===== src/rtl/multicycle_control_fsm_pkg.sv =====
// Shared types and encodings for the multicycle RV32 subset control unit:
// state enum, opcodes, ALUControl codes and datapath select encodings.
package multicycle_control_fsm_pkg;

    localparam int OP_W     = 7;
    localparam int ALUCTL_W = 3;

    typedef enum logic [3:0] {
        S_FETCH, S_DECODE, S_MEMADR, S_MEMREAD, S_MEMWB, S_MEMWRITE,
        S_EXECUTER, S_EXECUTEI, S_ALUWB, S_BEQ, S_JAL, S_ILLEGAL
    } state_t;

    localparam logic [OP_W-1:0] OP_LW  = 7'b0000011;
    localparam logic [OP_W-1:0] OP_SW  = 7'b0100011;
    localparam logic [OP_W-1:0] OP_R   = 7'b0110011;
    localparam logic [OP_W-1:0] OP_I   = 7'b0010011;
    localparam logic [OP_W-1:0] OP_BEQ = 7'b1100011;
    localparam logic [OP_W-1:0] OP_JAL = 7'b1101111;

    localparam logic [ALUCTL_W-1:0] ALU_ADD = 3'b000;
    localparam logic [ALUCTL_W-1:0] ALU_SUB = 3'b001;
    localparam logic [ALUCTL_W-1:0] ALU_AND = 3'b010;
    localparam logic [ALUCTL_W-1:0] ALU_OR  = 3'b011;

    localparam logic [1:0] RES_ALUOUT    = 2'b00;
    localparam logic [1:0] RES_DATA      = 2'b01;
    localparam logic [1:0] RES_ALURESULT = 2'b10;

    localparam logic [1:0] SRCA_PC    = 2'b00;
    localparam logic [1:0] SRCA_OLDPC = 2'b01;
    localparam logic [1:0] SRCA_RS1   = 2'b10;

    localparam logic [1:0] SRCB_RS2  = 2'b00;
    localparam logic [1:0] SRCB_IMM  = 2'b01;
    localparam logic [1:0] SRCB_FOUR = 2'b10;

    localparam logic [1:0] IMM_I = 2'b00;
    localparam logic [1:0] IMM_S = 2'b01;
    localparam logic [1:0] IMM_B = 2'b10;
    localparam logic [1:0] IMM_J = 2'b11;

endpackage


===== src/rtl/multicycle_control_fsm_if.sv =====
// Control bundle between the control FSM (master) and the datapath (slave):
// decoded instruction fields and Zero in, enables and selects out.
interface multicycle_control_fsm_if #(
    parameter int OP_W     = 7,
    parameter int ALUCTL_W = 3
);
    logic [OP_W-1:0]     op;
    logic [2:0]          funct3;
    logic                funct7b5;
    logic                Zero;
    logic                PCWrite;
    logic                AdrSrc;
    logic                MemWrite;
    logic                IRWrite;
    logic                RegWrite;
    logic [1:0]          ResultSrc;
    logic [1:0]          ALUSrcA;
    logic [1:0]          ALUSrcB;
    logic [1:0]          ImmSrc;
    logic [ALUCTL_W-1:0] ALUControl;
    logic                illegal;

    modport master (
        input  op, funct3, funct7b5, Zero,
        output PCWrite, AdrSrc, MemWrite, IRWrite, RegWrite, ResultSrc,
               ALUSrcA, ALUSrcB, ImmSrc, ALUControl, illegal
    );

    modport slave (
        output op, funct3, funct7b5, Zero,
        input  PCWrite, AdrSrc, MemWrite, IRWrite, RegWrite, ResultSrc,
               ALUSrcA, ALUSrcB, ImmSrc, ALUControl, illegal
    );
endinterface


===== src/rtl/multicycle_control_fsm_alu_decoder.sv =====
// ALU operation decoder: maps (is_rtype, funct3, funct7b5) to ALUControl and
// flags funct3 values outside the supported add/sub/and/or subset.
module alu_decoder
    import multicycle_control_fsm_pkg::*;
(
    input  logic                is_rtype,
    input  logic [2:0]          funct3,
    input  logic                funct7b5,
    output logic [ALUCTL_W-1:0] alu_ctl,
    output logic                illegal
);
    always_comb begin
        alu_ctl = ALU_ADD;
        illegal = 1'b0;
        case (funct3)
            // funct7b5 only selects sub for R-type; addi ignores it
            3'b000:  alu_ctl = (is_rtype && funct7b5) ? ALU_SUB : ALU_ADD;
            3'b111:  alu_ctl = ALU_AND;
            3'b110:  alu_ctl = ALU_OR;
            default: illegal = 1'b1;
        endcase
    end
endmodule


===== src/rtl/multicycle_control_fsm.sv =====
// Multicycle RV32 subset main control FSM. Optional macro ILLEGAL_TRAP_EN makes
// the ILLEGAL state absorbing with illegal=1; otherwise ILLEGAL is a NOP.
module multicycle_control_fsm
    import multicycle_control_fsm_pkg::*;
#(
    parameter int OP_W     = 7,
    parameter int ALUCTL_W = 3
) (
    input  logic                      clk,
    input  logic                      reset,
    multicycle_control_fsm_if.master  bus
);
    state_t              state, nxt;
    logic [OP_W-1:0]     op;
    logic [ALUCTL_W-1:0] dec_ctl;
    logic                dec_ill;

    assign op = bus.op;

    alu_decoder u_dec (
        .is_rtype (op == OP_R),
        .funct3   (bus.funct3),
        .funct7b5 (bus.funct7b5),
        .alu_ctl  (dec_ctl),
        .illegal  (dec_ill)
    );

    always_ff @(posedge clk or negedge reset) begin
        if (!reset) state <= S_FETCH;
        else        state <= nxt;
    end

    // Outputs stay at their all-zero defaults while reset is low so no enable
    // can pulse during an asynchronous abort.
    always_comb begin
        nxt            = S_FETCH;
        bus.PCWrite    = 1'b0;
        bus.AdrSrc     = 1'b0;
        bus.MemWrite   = 1'b0;
        bus.IRWrite    = 1'b0;
        bus.RegWrite   = 1'b0;
        bus.ResultSrc  = RES_ALUOUT;
        bus.ALUSrcA    = SRCA_PC;
        bus.ALUSrcB    = SRCB_RS2;
        bus.ImmSrc     = IMM_I;
        bus.ALUControl = ALU_ADD;
        bus.illegal    = 1'b0;
        if (reset) begin
            case (state)
                S_FETCH: begin
                    bus.IRWrite   = 1'b1;
                    bus.PCWrite   = 1'b1;
                    bus.ALUSrcB   = SRCB_FOUR;
                    bus.ResultSrc = RES_ALURESULT;
                    nxt           = S_DECODE;
                end
                S_DECODE: begin
                    bus.ALUSrcA = SRCA_OLDPC;
                    bus.ALUSrcB = SRCB_IMM;
                    bus.ImmSrc  = IMM_B;
                    case (op)
                        OP_LW, OP_SW: nxt = S_MEMADR;
                        OP_R:         nxt = dec_ill ? S_ILLEGAL : S_EXECUTER;
                        OP_I:         nxt = dec_ill ? S_ILLEGAL : S_EXECUTEI;
                        OP_BEQ:       nxt = S_BEQ;
                        OP_JAL:       nxt = S_JAL;
                        default:      nxt = S_ILLEGAL;
                    endcase
                end
                S_MEMADR: begin
                    bus.ALUSrcA = SRCA_RS1;
                    bus.ALUSrcB = SRCB_IMM;
                    bus.ImmSrc  = (op == OP_LW) ? IMM_I : IMM_S;
                    nxt         = (op == OP_LW) ? S_MEMREAD : S_MEMWRITE;
                end
                S_MEMREAD: begin
                    bus.AdrSrc = 1'b1;
                    nxt        = S_MEMWB;
                end
                S_MEMWB: begin
                    bus.ResultSrc = RES_DATA;
                    bus.RegWrite  = 1'b1;
                end
                S_MEMWRITE: begin
                    bus.AdrSrc   = 1'b1;
                    bus.MemWrite = 1'b1;
                end
                S_EXECUTER: begin
                    bus.ALUSrcA    = SRCA_RS1;
                    bus.ALUControl = dec_ctl;
                    nxt            = S_ALUWB;
                end
                S_EXECUTEI: begin
                    bus.ALUSrcA    = SRCA_RS1;
                    bus.ALUSrcB    = SRCB_IMM;
                    bus.ALUControl = dec_ctl;
                    nxt            = S_ALUWB;
                end
                S_ALUWB: bus.RegWrite = 1'b1;
                S_BEQ: begin
                    bus.ALUSrcA    = SRCA_RS1;
                    bus.ALUControl = ALU_SUB;
                    bus.PCWrite    = bus.Zero;
                end
                S_JAL: begin
                    bus.ALUSrcA = SRCA_OLDPC;
                    bus.ALUSrcB = SRCB_FOUR;
                    bus.PCWrite = 1'b1;
                    nxt         = S_ALUWB;
                end
                S_ILLEGAL: begin
`ifdef ILLEGAL_TRAP_EN
                    bus.illegal = 1'b1;
                    nxt         = S_ILLEGAL;
`else
                    nxt         = S_FETCH;
`endif
                end
                default: nxt = S_FETCH;
            endcase
        end
    end
endmodule


===== src/flat_wrapper.sv =====
// flat-port wrapper written by rule: the top's interface ports become plain ports
module multicycle_control_fsm_flat import multicycle_control_fsm_pkg::*;
#(
    parameter int OP_W     = 7,
    parameter int ALUCTL_W = 3
)
  (clk, reset, bus_op, bus_funct3, bus_funct7b5, bus_Zero, bus_PCWrite, bus_AdrSrc, bus_MemWrite, bus_IRWrite, bus_RegWrite, bus_ResultSrc, bus_ALUSrcA, bus_ALUSrcB, bus_ImmSrc, bus_ALUControl, bus_illegal);
  multicycle_control_fsm_if #(.OP_W(OP_W), .ALUCTL_W(ALUCTL_W)) bus_i ();
  input  logic clk;
  input  logic reset;
  input wire logic [$bits(bus_i.op)-1:0] bus_op;
  input wire logic [$bits(bus_i.funct3)-1:0] bus_funct3;
  input wire logic [$bits(bus_i.funct7b5)-1:0] bus_funct7b5;
  input wire logic [$bits(bus_i.Zero)-1:0] bus_Zero;
  output wire logic [$bits(bus_i.PCWrite)-1:0] bus_PCWrite;
  output wire logic [$bits(bus_i.AdrSrc)-1:0] bus_AdrSrc;
  output wire logic [$bits(bus_i.MemWrite)-1:0] bus_MemWrite;
  output wire logic [$bits(bus_i.IRWrite)-1:0] bus_IRWrite;
  output wire logic [$bits(bus_i.RegWrite)-1:0] bus_RegWrite;
  output wire logic [$bits(bus_i.ResultSrc)-1:0] bus_ResultSrc;
  output wire logic [$bits(bus_i.ALUSrcA)-1:0] bus_ALUSrcA;
  output wire logic [$bits(bus_i.ALUSrcB)-1:0] bus_ALUSrcB;
  output wire logic [$bits(bus_i.ImmSrc)-1:0] bus_ImmSrc;
  output wire logic [$bits(bus_i.ALUControl)-1:0] bus_ALUControl;
  output wire logic [$bits(bus_i.illegal)-1:0] bus_illegal;
  assign bus_i.op = bus_op;
  assign bus_i.funct3 = bus_funct3;
  assign bus_i.funct7b5 = bus_funct7b5;
  assign bus_i.Zero = bus_Zero;
  assign bus_PCWrite = bus_i.PCWrite;
  assign bus_AdrSrc = bus_i.AdrSrc;
  assign bus_MemWrite = bus_i.MemWrite;
  assign bus_IRWrite = bus_i.IRWrite;
  assign bus_RegWrite = bus_i.RegWrite;
  assign bus_ResultSrc = bus_i.ResultSrc;
  assign bus_ALUSrcA = bus_i.ALUSrcA;
  assign bus_ALUSrcB = bus_i.ALUSrcB;
  assign bus_ImmSrc = bus_i.ImmSrc;
  assign bus_ALUControl = bus_i.ALUControl;
  assign bus_illegal = bus_i.illegal;
  multicycle_control_fsm #(.OP_W(OP_W), .ALUCTL_W(ALUCTL_W)) u_core (.clk(clk), .reset(reset), .bus(bus_i));
endmodule

===== config.mk =====
export PLATFORM = ihp-sg13g2
export DESIGN_NAME = multicycle_control_fsm_flat
export DESIGN_NICKNAME = d
export VERILOG_FILES = /design/src/rtl/multicycle_control_fsm_pkg.sv /design/src/rtl/multicycle_control_fsm_if.sv /design/src/rtl/multicycle_control_fsm_alu_decoder.sv /design/src/rtl/multicycle_control_fsm.sv /design/src/flat_wrapper.sv
export SDC_FILE = /design/constraint.sdc
export NUM_CORES = 1
export LEC_CHECK = 0
export ABC_AREA = 0
export BUFFER_PORTS_ARGS = -buffer_cell sg13g2_buf_2
export CAP_MARGIN = 20
export CORE_AREA = 20 20 83 86
export DETAILED_ROUTE_END_ITERATION = 6
export DIE_AREA = 0 0 103 106
export PLACE_DENSITY_LB_ADDON = 0.12
export SYNTH_ARGS = -nofsm -noshare
export SYNTH_HDL_FRONTEND = slang
export SYNTH_SLANG_ARGS = --single-unit

===== constraint.sdc =====
create_clock -name clk -period 1 [get_ports clk]
set_input_delay 0.1 -clock clk [delete_from_list [all_inputs] [get_ports clk]]
set_output_delay 0.1 -clock clk [all_outputs]
set_load 0.005 [all_outputs]

==> results of run 1 <==
==> kinds of logic after synthesis <==
family / after synthesis / synth area share, %
AND/OR/NAND/NOR: 51 / 48.6
AO/OA/AOI/OAI: 18 / 17.1
buffers and inverters: 12 / 10.1
flip-flops: 4 / 19.2
XOR/XNOR: 3 / 4.27
other: 1 / 0.712
==> layout by cell type, fill, tap and decap left out, types with 4 or more instances in the layout <==
cell type,instances
dfrbpq_2,4
inv_1,4
nand2b_1,7
nor3_2,4
buf_1,13
nor2_1,9
o21ai_1,4
buf_2,33
and2_1,4
a21oi_1,9
==> power groups by stage <==
| stage | clock network [mW] | logic (mW) | registers (mW) |
|---|---|---|---|
| 3_5_place_dp | 0 | 0.188 | 0.248 |
| 3_3_place_gp | 0 | 0.188 | 0.249 |
| 6_report | 0.0982 | 0.231 | 0.252 |
| 2_1_floorplan | 0 | 0.111 | 0.242 |
| 5_1_grt | 0.111 | 0.256 | 0.254 |
| 4_1_cts | 0.0996 | 0.196 | 0.249 |
==> final cells by class <==
type                    instances  area share (%)
clock buffers                   3            1.87
inverters                       5            2.00
multi-input cells              72            51.7
flip-flops and latches          4            14.0
tie cells                       2           0.999
repair buffers                 46            29.5
==> per-stage QoR <==
step / instance area [sq um] / TNS [ns] / instances / hold WS, ns
after floorplan: 1030 / 0 / 90 / 0.197
after global placement: 1270 / 0 / 119 / 0.342
after detailed placement: 1270 / 0 / 119 / 0.338
after CTS: 1330 / 0 / 125 / 0.194
after global routing: 1450 / -0.180 / 132 / 0.195
final: 1450 / 0 / 132 / 0.191
==> routing by layer <==
metal	GRT usage (%)	part of all wire (%)	wire length, um	up-vias
Metal4	0	0.064	2	0
Metal1	-	-	-	394
Metal2	10.0	57	1770	327
Metal5	0	0	0	-
Metal3	5.96	43	1340	2
==> final timing paths <==
path,startpoint,cells after the start,slack (ns),end
worst max-delay path,u_core.state[2]$_DFF_PN0_,5,0.02,bus_ALUControl[0]
worst min-delay path,reset,1,0.19,u_core.state[3]$_DFF_PN0_
worst max register to register,u_core.state[2]$_DFF_PN0_,5,0.10,u_core.state[1]$_DFF_PN0_
worst min register to register,u_core.state[1]$_DFF_PN0_,2,0.34,u_core.state[2]$_DFF_PN0_
max in group asynchronous,reset,2,0.66,u_core.state[2]$_DFF_PN0_
min in group clk,bus_op[5],3,0.22,u_core.state[1]$_DFF_PN0_
==> repair_timing <==
item,CTS,global route
hold buffers,0,0
setup endpoints to repair,10,12
gates resized for setup,5,14
hold endpoints to repair,0,0
setup buffers,3,7
pin swaps,1,2
==> results by group, run 1 <==
Run
  – Number of max-cap violations: 0

Routing
  – Initial drt markers: 43
  – Number of remaining DRC errors: 0
  – DR pass1 iterations: 4
  – Vias: 723
  – Total Routed Length: 3110 um
  – Vias per inst: 5.48
  – DRT antenna net count: 0
  – Average wire per standard cell: 23.5 um

Timing
  – Hold Vio Cnt, Final: 0
  – Pins Over Slew Limit: 0
  – Worst-Margin Slew: 0.211 ns
  – Min cycle time layout: 0.975 ns
  – Final setup viols: 0
  – Final worst slack: 0.0248 ns
  – Unrepaired setup endpoints after global routing: true
  – Fin Clk Skew: 0.00360 ns
  – Slew HR: 91.6%
  – Pins over their fanout limit: 0
  – Tcrit/Tclk final: 97.5%
  – Max frequency: 1.03 GHz

Floorplan
  – Core area: 3770 sq um
  – Die area: 10900 sq um
  – Vert. Die Dim: 106 um
  – Tap cells: 0
  – Die width: 103 um
  – Initial Util: 27.0%
  – Ports: 31
  – Row cnt: 16

Finish
  – Final core utilization: 38.5%
  – Top Registers: u_core.state (4)
  – Fin nets: 148
  – Area grow syn2layout: 42.5%
  – Filler instances: 282
  – Ratio of cells with drive above 1 in the final layout: 38.6%
  – Largest register FFs: 4
  – Multi-input gate area: 751 sq um
  – Register area: 203 sq um
  – Ant diodes: 0
  – Biggest register: u_core.state

Worst setup path
  – CP delay by family, top: simple AND/OR/NAND/NOR gates
  – Largest fanout on the critical path: 8
  – Max incr delay on CP: 0.22 ns
  – Kind of critical path: flip-flop to primary output
  – WP data required: 0.90 ns
  – Critical path, cell by cell: nand4_1 -> or3_1 -> and2_1 -> a21oi_2 -> buf_2
  – Crit. End Element: primary output
  – CP Data Arrival Time: 0.88 ns
  – Startpoint types: flip-flop
  – Slowest-stage cell, CP: dfrbpq_2
  – Worst Path Buf+Inv: 1

Power
  – Overall power: 0.582 mW
  – Pwr/cell area: 400 nW/um^2
  – VDD IR max: 0.00511 V
  – Pint: 0.414 mW
  – Combinational power share: 39.7%
  – Sequential power share: 43.4%
  – Leakage power: 147 nW
  – Sw frac: 28.9%
  – Clock power share: 16.9%
  – NetSw: 0.168 mW

Placement
  – DP HPWL: 2440 um
  – GP Congestion: 0.531
  – Port bufs: 28
  – DP Worst Slack: 0.0442 ns

Yosys
  – Synthesized cell area: 1020 sq um
  – Leading area contributor after synthesis: dfrbpq_1
  – Sequential-to-total area share from yosys stat: 19.2%
  – Synth cell types: 30
  – Top cells by area, synth: dfrbpq_1, a21oi_1, nor2_1, nand2b_1, and4_1
  – Synthesized flop and latch total: 4
  – Top-area cell type share of the netlist area: 19.2%
  – Synthesized area per cell: 11.5 sq um
  – Synth warn: 1
  – Post-synth top cells: a21oi_1, nor2_1, nand2b_1
  – Syn Inst Count: 89
  – Post-synth top flop: dfrbpq_1

Run status
  – Status: finished clean

Worst hold path
  – Hold crit path type: primary input to async pin

GRT
  – GR Util All Layers: 3.84%
  – Vias in the first global route: 745
  – GRT overflow: 0
  – Largest net degree at the start of global routing: 9
  – First-pass GRT wire length: 4550 um
  – Initial antenna violation count: 0

CTS
  – CTS buffer count: 3
  – Clock Sinks: 4
  – CTS max path bufs: 2
  – H-tree Lvls: 1
  – Worst-path clk slew: 0.03 ns
  – TritonCTS clock tree: done
  – Skew-Pair Late Insertion Delay: 0.14 ns
  – Root buffer cell: buf_2
No activity file was read; power rests on OpenSTA's default activity.
==> run 2, diff against run 1 <==
--- a/config.mk
+++ b/config.mk
@@ -6,12 +6,14 @@
 export NUM_CORES = 1
 export LEC_CHECK = 0
 export ABC_AREA = 0
+export ABC_CLOCK_PERIOD_IN_PS = 1000
 export BUFFER_PORTS_ARGS = -buffer_cell sg13g2_buf_2
 export CAP_MARGIN = 20
 export CORE_AREA = 20 20 83 86
 export DETAILED_ROUTE_END_ITERATION = 6
 export DIE_AREA = 0 0 103 106
 export PLACE_DENSITY_LB_ADDON = 0.12
+export RECOVER_POWER = 25
 export SYNTH_ARGS = -nofsm -noshare
 export SYNTH_HDL_FRONTEND = slang
 export SYNTH_SLANG_ARGS = --single-unit
==> results by group, run 2 (synthesis results as in run 1) <==
Run status
  – Status: finished clean

Floorplan
  – Die width: 103 um (unchanged)
  – Row cnt: 16 (unchanged)
  – Ports: 31 (unchanged)
  – Vert. Die Dim: 106 um (unchanged)
  – Tap cells: 0 (unchanged)
  – Core area: 3770 sq um (unchanged)
  – Initial Util: 27.0% (unchanged)
  – Die area: 10900 sq um (unchanged)

Worst hold path
  – Hold crit path type: primary input to flip-flop

CTS
  – CTS max path bufs: 2 (unchanged)
  – Skew-Pair Late Insertion Delay: 0.14 ns (about the same)
  – Worst-path clk slew: 0.03 ns (about the same)
  – TritonCTS clock tree: done
  – CTS buffer count: 3 (unchanged)
  – Hold Buf Count CTS: 0 (unchanged)
  – Clock Sinks: 4 (unchanged)
  – H-tree Lvls: 1 (unchanged)
  – Root buffer cell: buf_2

Timing
  – Tcrit/Tclk final: 97.5% (about the same)
  – Worst-Margin Slew: 0.211 ns (unchanged)
  – Fin Clk Skew: 0.00365 ns (+0.0000449 ns)
  – Hold Vio Cnt, Final: 0 (unchanged)
  – Min cycle time layout: 0.975 ns (+0.0000785 ns)
  – Final setup viols: 0 (unchanged)
  – Max frequency: 1.03 GHz (about the same)
  – Unrepaired setup endpoints after global routing: true
  – Slew HR: 91.6% (unchanged)
  – Pins Over Slew Limit: 0 (unchanged)
  – Pins over their fanout limit: 0 (unchanged)
  – Setup Total Neg Slack: 0 ns (unchanged)

Routing
  – Vias: 723 (unchanged)
  – Total Routed Length: 3110 um (about the same)
  – Number of remaining DRC errors: 0 (unchanged)
  – Average wire per standard cell: 23.6 um (about the same)
  – DRT antenna net count: 0 (unchanged)
  – Initial drt markers: 46 (+7.0%)
  – DR pass1 iterations: 4 (unchanged)
  – Vias per inst: 5.48 (unchanged)

Finish
  – Most common cell after layout, fill and taps aside: buf_2
  – Largest register FFs: 4 (unchanged)
  – Top Registers: u_core.state (4)
  – Filler instances: 281 (-0.35%)
  – Ratio of cells with drive above 1 in the final layout: 37.9% (-0.76 points)
  – Area grow syn2layout: 42.3%
  – Final core utilization: 38.5% (-0.048 points)
  – Fin nets: 148 (unchanged)
  – Final instance area: 1450 sq um (-0.12%)
  – Commonest cells after routing, fill and taps aside: buf_2, buf_1, nor2_1, a21oi_1, nand2b_1
  – Biggest register: u_core.state
  – Ant diodes: 0 (unchanged)

Worst setup path
  – Largest fanout on the critical path: 8 (unchanged)
  – Max incr delay on CP: 0.22 ns (about the same)
  – Slowest-stage cell, CP: dfrbpq_2
  – Crit. End Element: primary output
  – CP Data Arrival Time: 0.88 ns (about the same)
  – Startpoint types: flip-flop
  – Kind of critical path: flip-flop to primary output
  – CP delay by family, top: simple AND/OR/NAND/NOR gates
  – Worst Path Buf+Inv: 1 (unchanged)
  – WP data required: 0.90 ns (about the same)
  – Critical path, cell by cell: nand4_1 -> or3_1 -> and2_1 -> a21oi_2 -> buf_2

GRT
  – Initial antenna violation count: 0 (unchanged)
  – GRT overflow: 0 (unchanged)
  – Vias in the first global route: 745 (unchanged)
  – Largest net degree at the start of global routing: 9 (unchanged)
  – GR Util All Layers: 3.84% (unchanged)
  – First-pass GRT wire length: 4550 um (unchanged)

Power
  – Pwr/cell area: 400 nW/um^2 (about the same)
  – VDD IR max: 0.00511 V (about the same)
  – Leakage power: 147 nW (+0.22%)

Placement
  – DP HPWL: 2440 um (unchanged)
  – GP Congestion: 0.531 (unchanged)
  – Port bufs: 28 (unchanged)
  – Placed instance area: 1270 sq um (unchanged)

Run
  – Number of max-cap violations: 0 (unchanged)
[run 2: changes by cell type in the layout (fill, tap and decap cells not counted)]
cell   delta
buf_1     +1
buf_2     -1
[run 2: metal layers]
layer,vias to the layer above,global-route usage (%),wire (um),part of all wire (%)
Metal5,-,0,0,0
Metal3,2,5.96,1340,43
Metal2,327,10.0,1770,57
Metal4,0,0,2,0.064
Metal1,394,-,-,-
[run 2: path summary, 6_finish.rpt]
path,start,end,slack (ns),cells after the start
worst max-delay path,u_core.state[2]$_DFF_PN0_,bus_ALUControl[0],0.02,5
worst min-delay path,bus_op[5],u_core.state[1]$_DFF_PN0_,0.22,3
worst max register to register,u_core.state[2]$_DFF_PN0_,u_core.state[1]$_DFF_PN0_,0.10,5
worst min register to register,u_core.state[1]$_DFF_PN0_,u_core.state[2]$_DFF_PN0_,0.34,2
max in group asynchronous,reset,u_core.state[2]$_DFF_PN0_,0.59,2
min in group asynchronous,reset,u_core.state[3]$_DFF_PN0_,0.26,1
[run 2: what timing repair did]
action | in CTS | in global routing
gates cloned | 0 | 0
pin swaps | 1 | 2
setup buffers | 3 | 7
setup endpoints to repair | 10 | 12
resized for setup | 5 | 14
[run 2: layout make-up]
type                            count  area (sq um)  area share (%)
Clock buffer                        3          27.2            1.88
Sequential cell                     4           203            14.0
Inverter                            5          29.0            2.00
Tie cell                            2          14.5            1.00
Timing Repair Buffer               46           426            29.4
Multi-Input combinational cell     72           751            51.8
[run 2: through the flow]
step / instances / power (mW) / hold WS (ns) / worst slack (ns)
global route: 132 / 0.620 / 0.222 / -0.0501
finish: 132 / 0.581 / 0.215 / 0.0247
global placement: 119 / 0.437 / 0.342 / 0.0601
CTS: 125 / 0.545 / 0.194 / 0.00590
detailed placement: 119 / 0.436 / 0.338 / 0.0442
floorplan: 90 / 0.354 / 0.197 / 0.236
[run 2: worst min-delay path, delay by kind of cell]
kind,cells,cell delay (ns)
buffers and inverters,1,0.08
AO/OA/AOI/OAI,1,0.07
AND/OR/NAND/NOR,1,0.06
[run 2: power breakdown]
part	internal, mW	switching [mW]
clock	0.0584	0.0397
combinational	0.118	0.112
sequential	0.236	0.0161
==> run 3, diff against run 2 <==
--- a/config.mk
+++ b/config.mk
@@ -9,6 +9,8 @@
 export ABC_CLOCK_PERIOD_IN_PS = 1000
 export BUFFER_PORTS_ARGS = -buffer_cell sg13g2_buf_2
 export CAP_MARGIN = 20
+export CELL_PAD_IN_SITES_DETAIL_PLACEMENT = 1
+export CELL_PAD_IN_SITES_GLOBAL_PLACEMENT = 1
 export CORE_AREA = 20 20 83 86
 export DETAILED_ROUTE_END_ITERATION = 6
 export DIE_AREA = 0 0 103 106
==> results by group, run 3 (synthesis results as in run 1) <==
Worst setup path
  – Startpoint types: flip-flop
  – WP data required: 0.90 ns (about the same)
  – Worst reg2reg setup slack: 0.09 ns (about the same)
  – Crit. End Element: primary output
  – Reg-to-Reg Start: u_core.state[2]$_DFF_PN0_
  – Kind of critical path: flip-flop to primary output
  – CP Data Arrival Time: 0.86 ns (-0.02 ns)
  – Reg2Reg Depth: 5 (unchanged)
  – RR Endpoint: u_core.state[3]$_DFF_PN0_
  – Largest fanout on the critical path: 5 (-3)

Finish
  – Area grow syn2layout: 47.5%
  – Filler instances: 307 (+9.3%)
  – Final core utilization: 39.9% (+1.4 points)
  – Ratio of cells with drive above 1 in the final layout: 37.7% (-0.20 points)
  – Ant diodes: 0 (unchanged)
  – Register area: 203 sq um (unchanged)
  – Top Registers: u_core.state (4)
  – Fin nets: 154 (+4.1%)
  – Final std cells w/o fill: 138 (+4.5%)
  – Commonest cells after routing, fill and taps aside: buf_2, buf_1, a21oi_1
  – Largest register FFs: 4 (unchanged)
  – Most common cell after layout, fill and taps aside: buf_2
  – Multi-input gate area: 748 sq um (-0.48%)
  – Biggest register: u_core.state

GRT
  – GRT overflow: 0 (unchanged)
  – Largest net degree at the start of global routing: 9 (unchanged)
  – Vias in the first global route: 786 (+5.5%)
  – First-pass GRT wire length: 4680 um (+2.9%)
  – GR Util All Layers: 3.93% (+0.087 points)
  – Initial antenna violation count: 0 (unchanged)

Power
  – Leakage power: 135 nW (-8.1%)
  – VDD IR max: 0.00751 V (+47%)
  – Pwr/cell area: 390 nW/um^2 (-2.6%)

Timing
  – Min cycle time layout: 0.964 ns (-0.0114 ns)
  – Worst-Margin Slew: 0.197 ns (-0.0143 ns)
  – Pins Over Slew Limit: 0 (unchanged)
  – Fin Clk Skew: 0.00168 ns (-0.00196 ns)
  – Tcrit/Tclk final: 96.4% (-1.1 points)
  – Final worst slack: 0.0361 ns (+0.0114 ns)
  – Unrepaired setup endpoints after global routing: true
  – Max frequency: 1.04 GHz (+1.2%)
  – Slew HR: 92.2% (+0.57 points)
  – Pins over their fanout limit: 0 (unchanged)
  – Hold Vio Cnt, Final: 0 (unchanged)
  – Final setup viols: 0 (unchanged)

CTS
  – H-tree Lvls: 1 (unchanged)
  – Skew-Pair Late Insertion Delay: 0.14 ns (about the same)
  – Worst-path clk slew: 0.03 ns (about the same)
  – Hold Buf Count CTS: 0 (unchanged)
  – CTS buffer count: 3 (unchanged)
  – Clock Sinks: 4 (unchanged)
  – Root buffer cell: buf_2
  – TritonCTS clock tree: done
  – CTS max path bufs: 2 (unchanged)

Worst hold path
  – Number of cells on the worst hold path: 4 (+1)
  – Hold crit path type: primary input to flip-flop
  – Hold wc startpoint: bus_op[6]
  – Hold endpoint: u_core.state[1]$_DFF_PN0_

Routing
  – Wire length on Metal4: 2 um (unchanged)
  – Average wire per standard cell: 22.4 um (-4.8%)
  – DR pass1 iterations: 4 (unchanged)
  – Number of remaining DRC errors: 0 (unchanged)
  – DRT antenna net count: 0 (unchanged)
  – Total Routed Length: 3100 um (-0.45%)
  – Initial drt markers: 23 (-50%)
  – WL Metal3: 1340 um (+0.22%)
  – Vias per inst: 5.25 (-4.1%)
  – WL Metal2: 1750 um (-0.91%)
  – Vias: 725 (+0.28%)

Floorplan
  – Die width: 103 um (unchanged)
  – Ports: 31 (unchanged)
  – Row cnt: 16 (unchanged)
  – Core area: 3770 sq um (unchanged)
  – Initial Util: 27.0% (unchanged)
  – Die area: 10900 sq um (unchanged)
  – Vert. Die Dim: 106 um (unchanged)
  – Tap cells: 0 (unchanged)

Placement
  – GP Congestion: 0.528 (-0.58%)
  – DP HPWL: 2510 um (+2.7%)
  – DP Worst Slack: 0.0605 ns (+0.0163 ns)
  – Port bufs: 28 (unchanged)
  – Placed cell count: 121 (+1.7%)

Run
  – Number of max-cap violations: 0 (unchanged)

Run status
  – Status: finished clean
-- run 3: how the worst max path moves through the flow --
stage                                    from           endpoint  cells after the start
detailed placement                  bus_op[6]  bus_ALUControl[0]                      6
CTS                 u_core.state[1]$_DFF_PN0_  bus_ALUControl[0]                      5
finish              u_core.state[1]$_DFF_PN0_  bus_ALUControl[0]                      5
floorplan           u_core.state[3]$_DFF_PN0_   bus_ResultSrc[1]                      4
global route        u_core.state[1]$_DFF_PN0_  bus_ALUControl[0]                      5
global placement                    bus_op[6]  bus_ALUControl[0]                      6
-- run 3: where the power goes --
group | switching (mW) | internal (mW)
Combinational | 0.114 | 0.122
Sequential | 0.0120 | 0.236
Clock | 0.0434 | 0.0585
Total | 0.170 | 0.416
-- run 3: layer usage --
layer / up-vias / part of all wire (%) / GRT usage, %
Metal1: 405 / - / -
Metal2: 318 / 57 / 10.7
Metal3: 2 / 43 / 5.76
Metal4: 0 / 0.065 / 0
Metal5: - / 0 / 0
-- run 3: worst max-delay path, stage by stage (launching register included) --
cell and delay [ns]:
dfrbpq_2 0.23, nand4_1 0.13, or3_1 0.15, and2_1 0.08, a21oi_2 0.05, buf_2 0.08
-- run 3: layout make-up --
| class | count | area share [%] |
|---|---|---|
| Clock buffer | 3 | 1.81 |
| Inverter | 5 | 2.05 |
| Multi-Input combinational cell | 72 | 49.7 |
| Sequential cell | 4 | 13.5 |
| Tie cell | 2 | 0.965 |
| Timing Repair Buffer | 52 | 32.0 |
-- run 3: metrics by stage --
step	TNS (ns)	area [sq um]	power (mW)	hold slack (ns)
after detailed placement	0	1280	0.441	0.358
after global placement	0	1280	0.439	0.354
final	0	1500	0.586	0.209
after global routing	-0.0968	1500	0.628	0.222
after CTS	0	1340	0.551	0.211
after floorplan	0	1030	0.354	0.197
-- run 3: what timing repair did --
action | CTS | global route
resized for setup | 6 | 16
setup buffers | 2 | 12
pin swaps | 1 | 2
setup endpoints to repair | 7 | 8
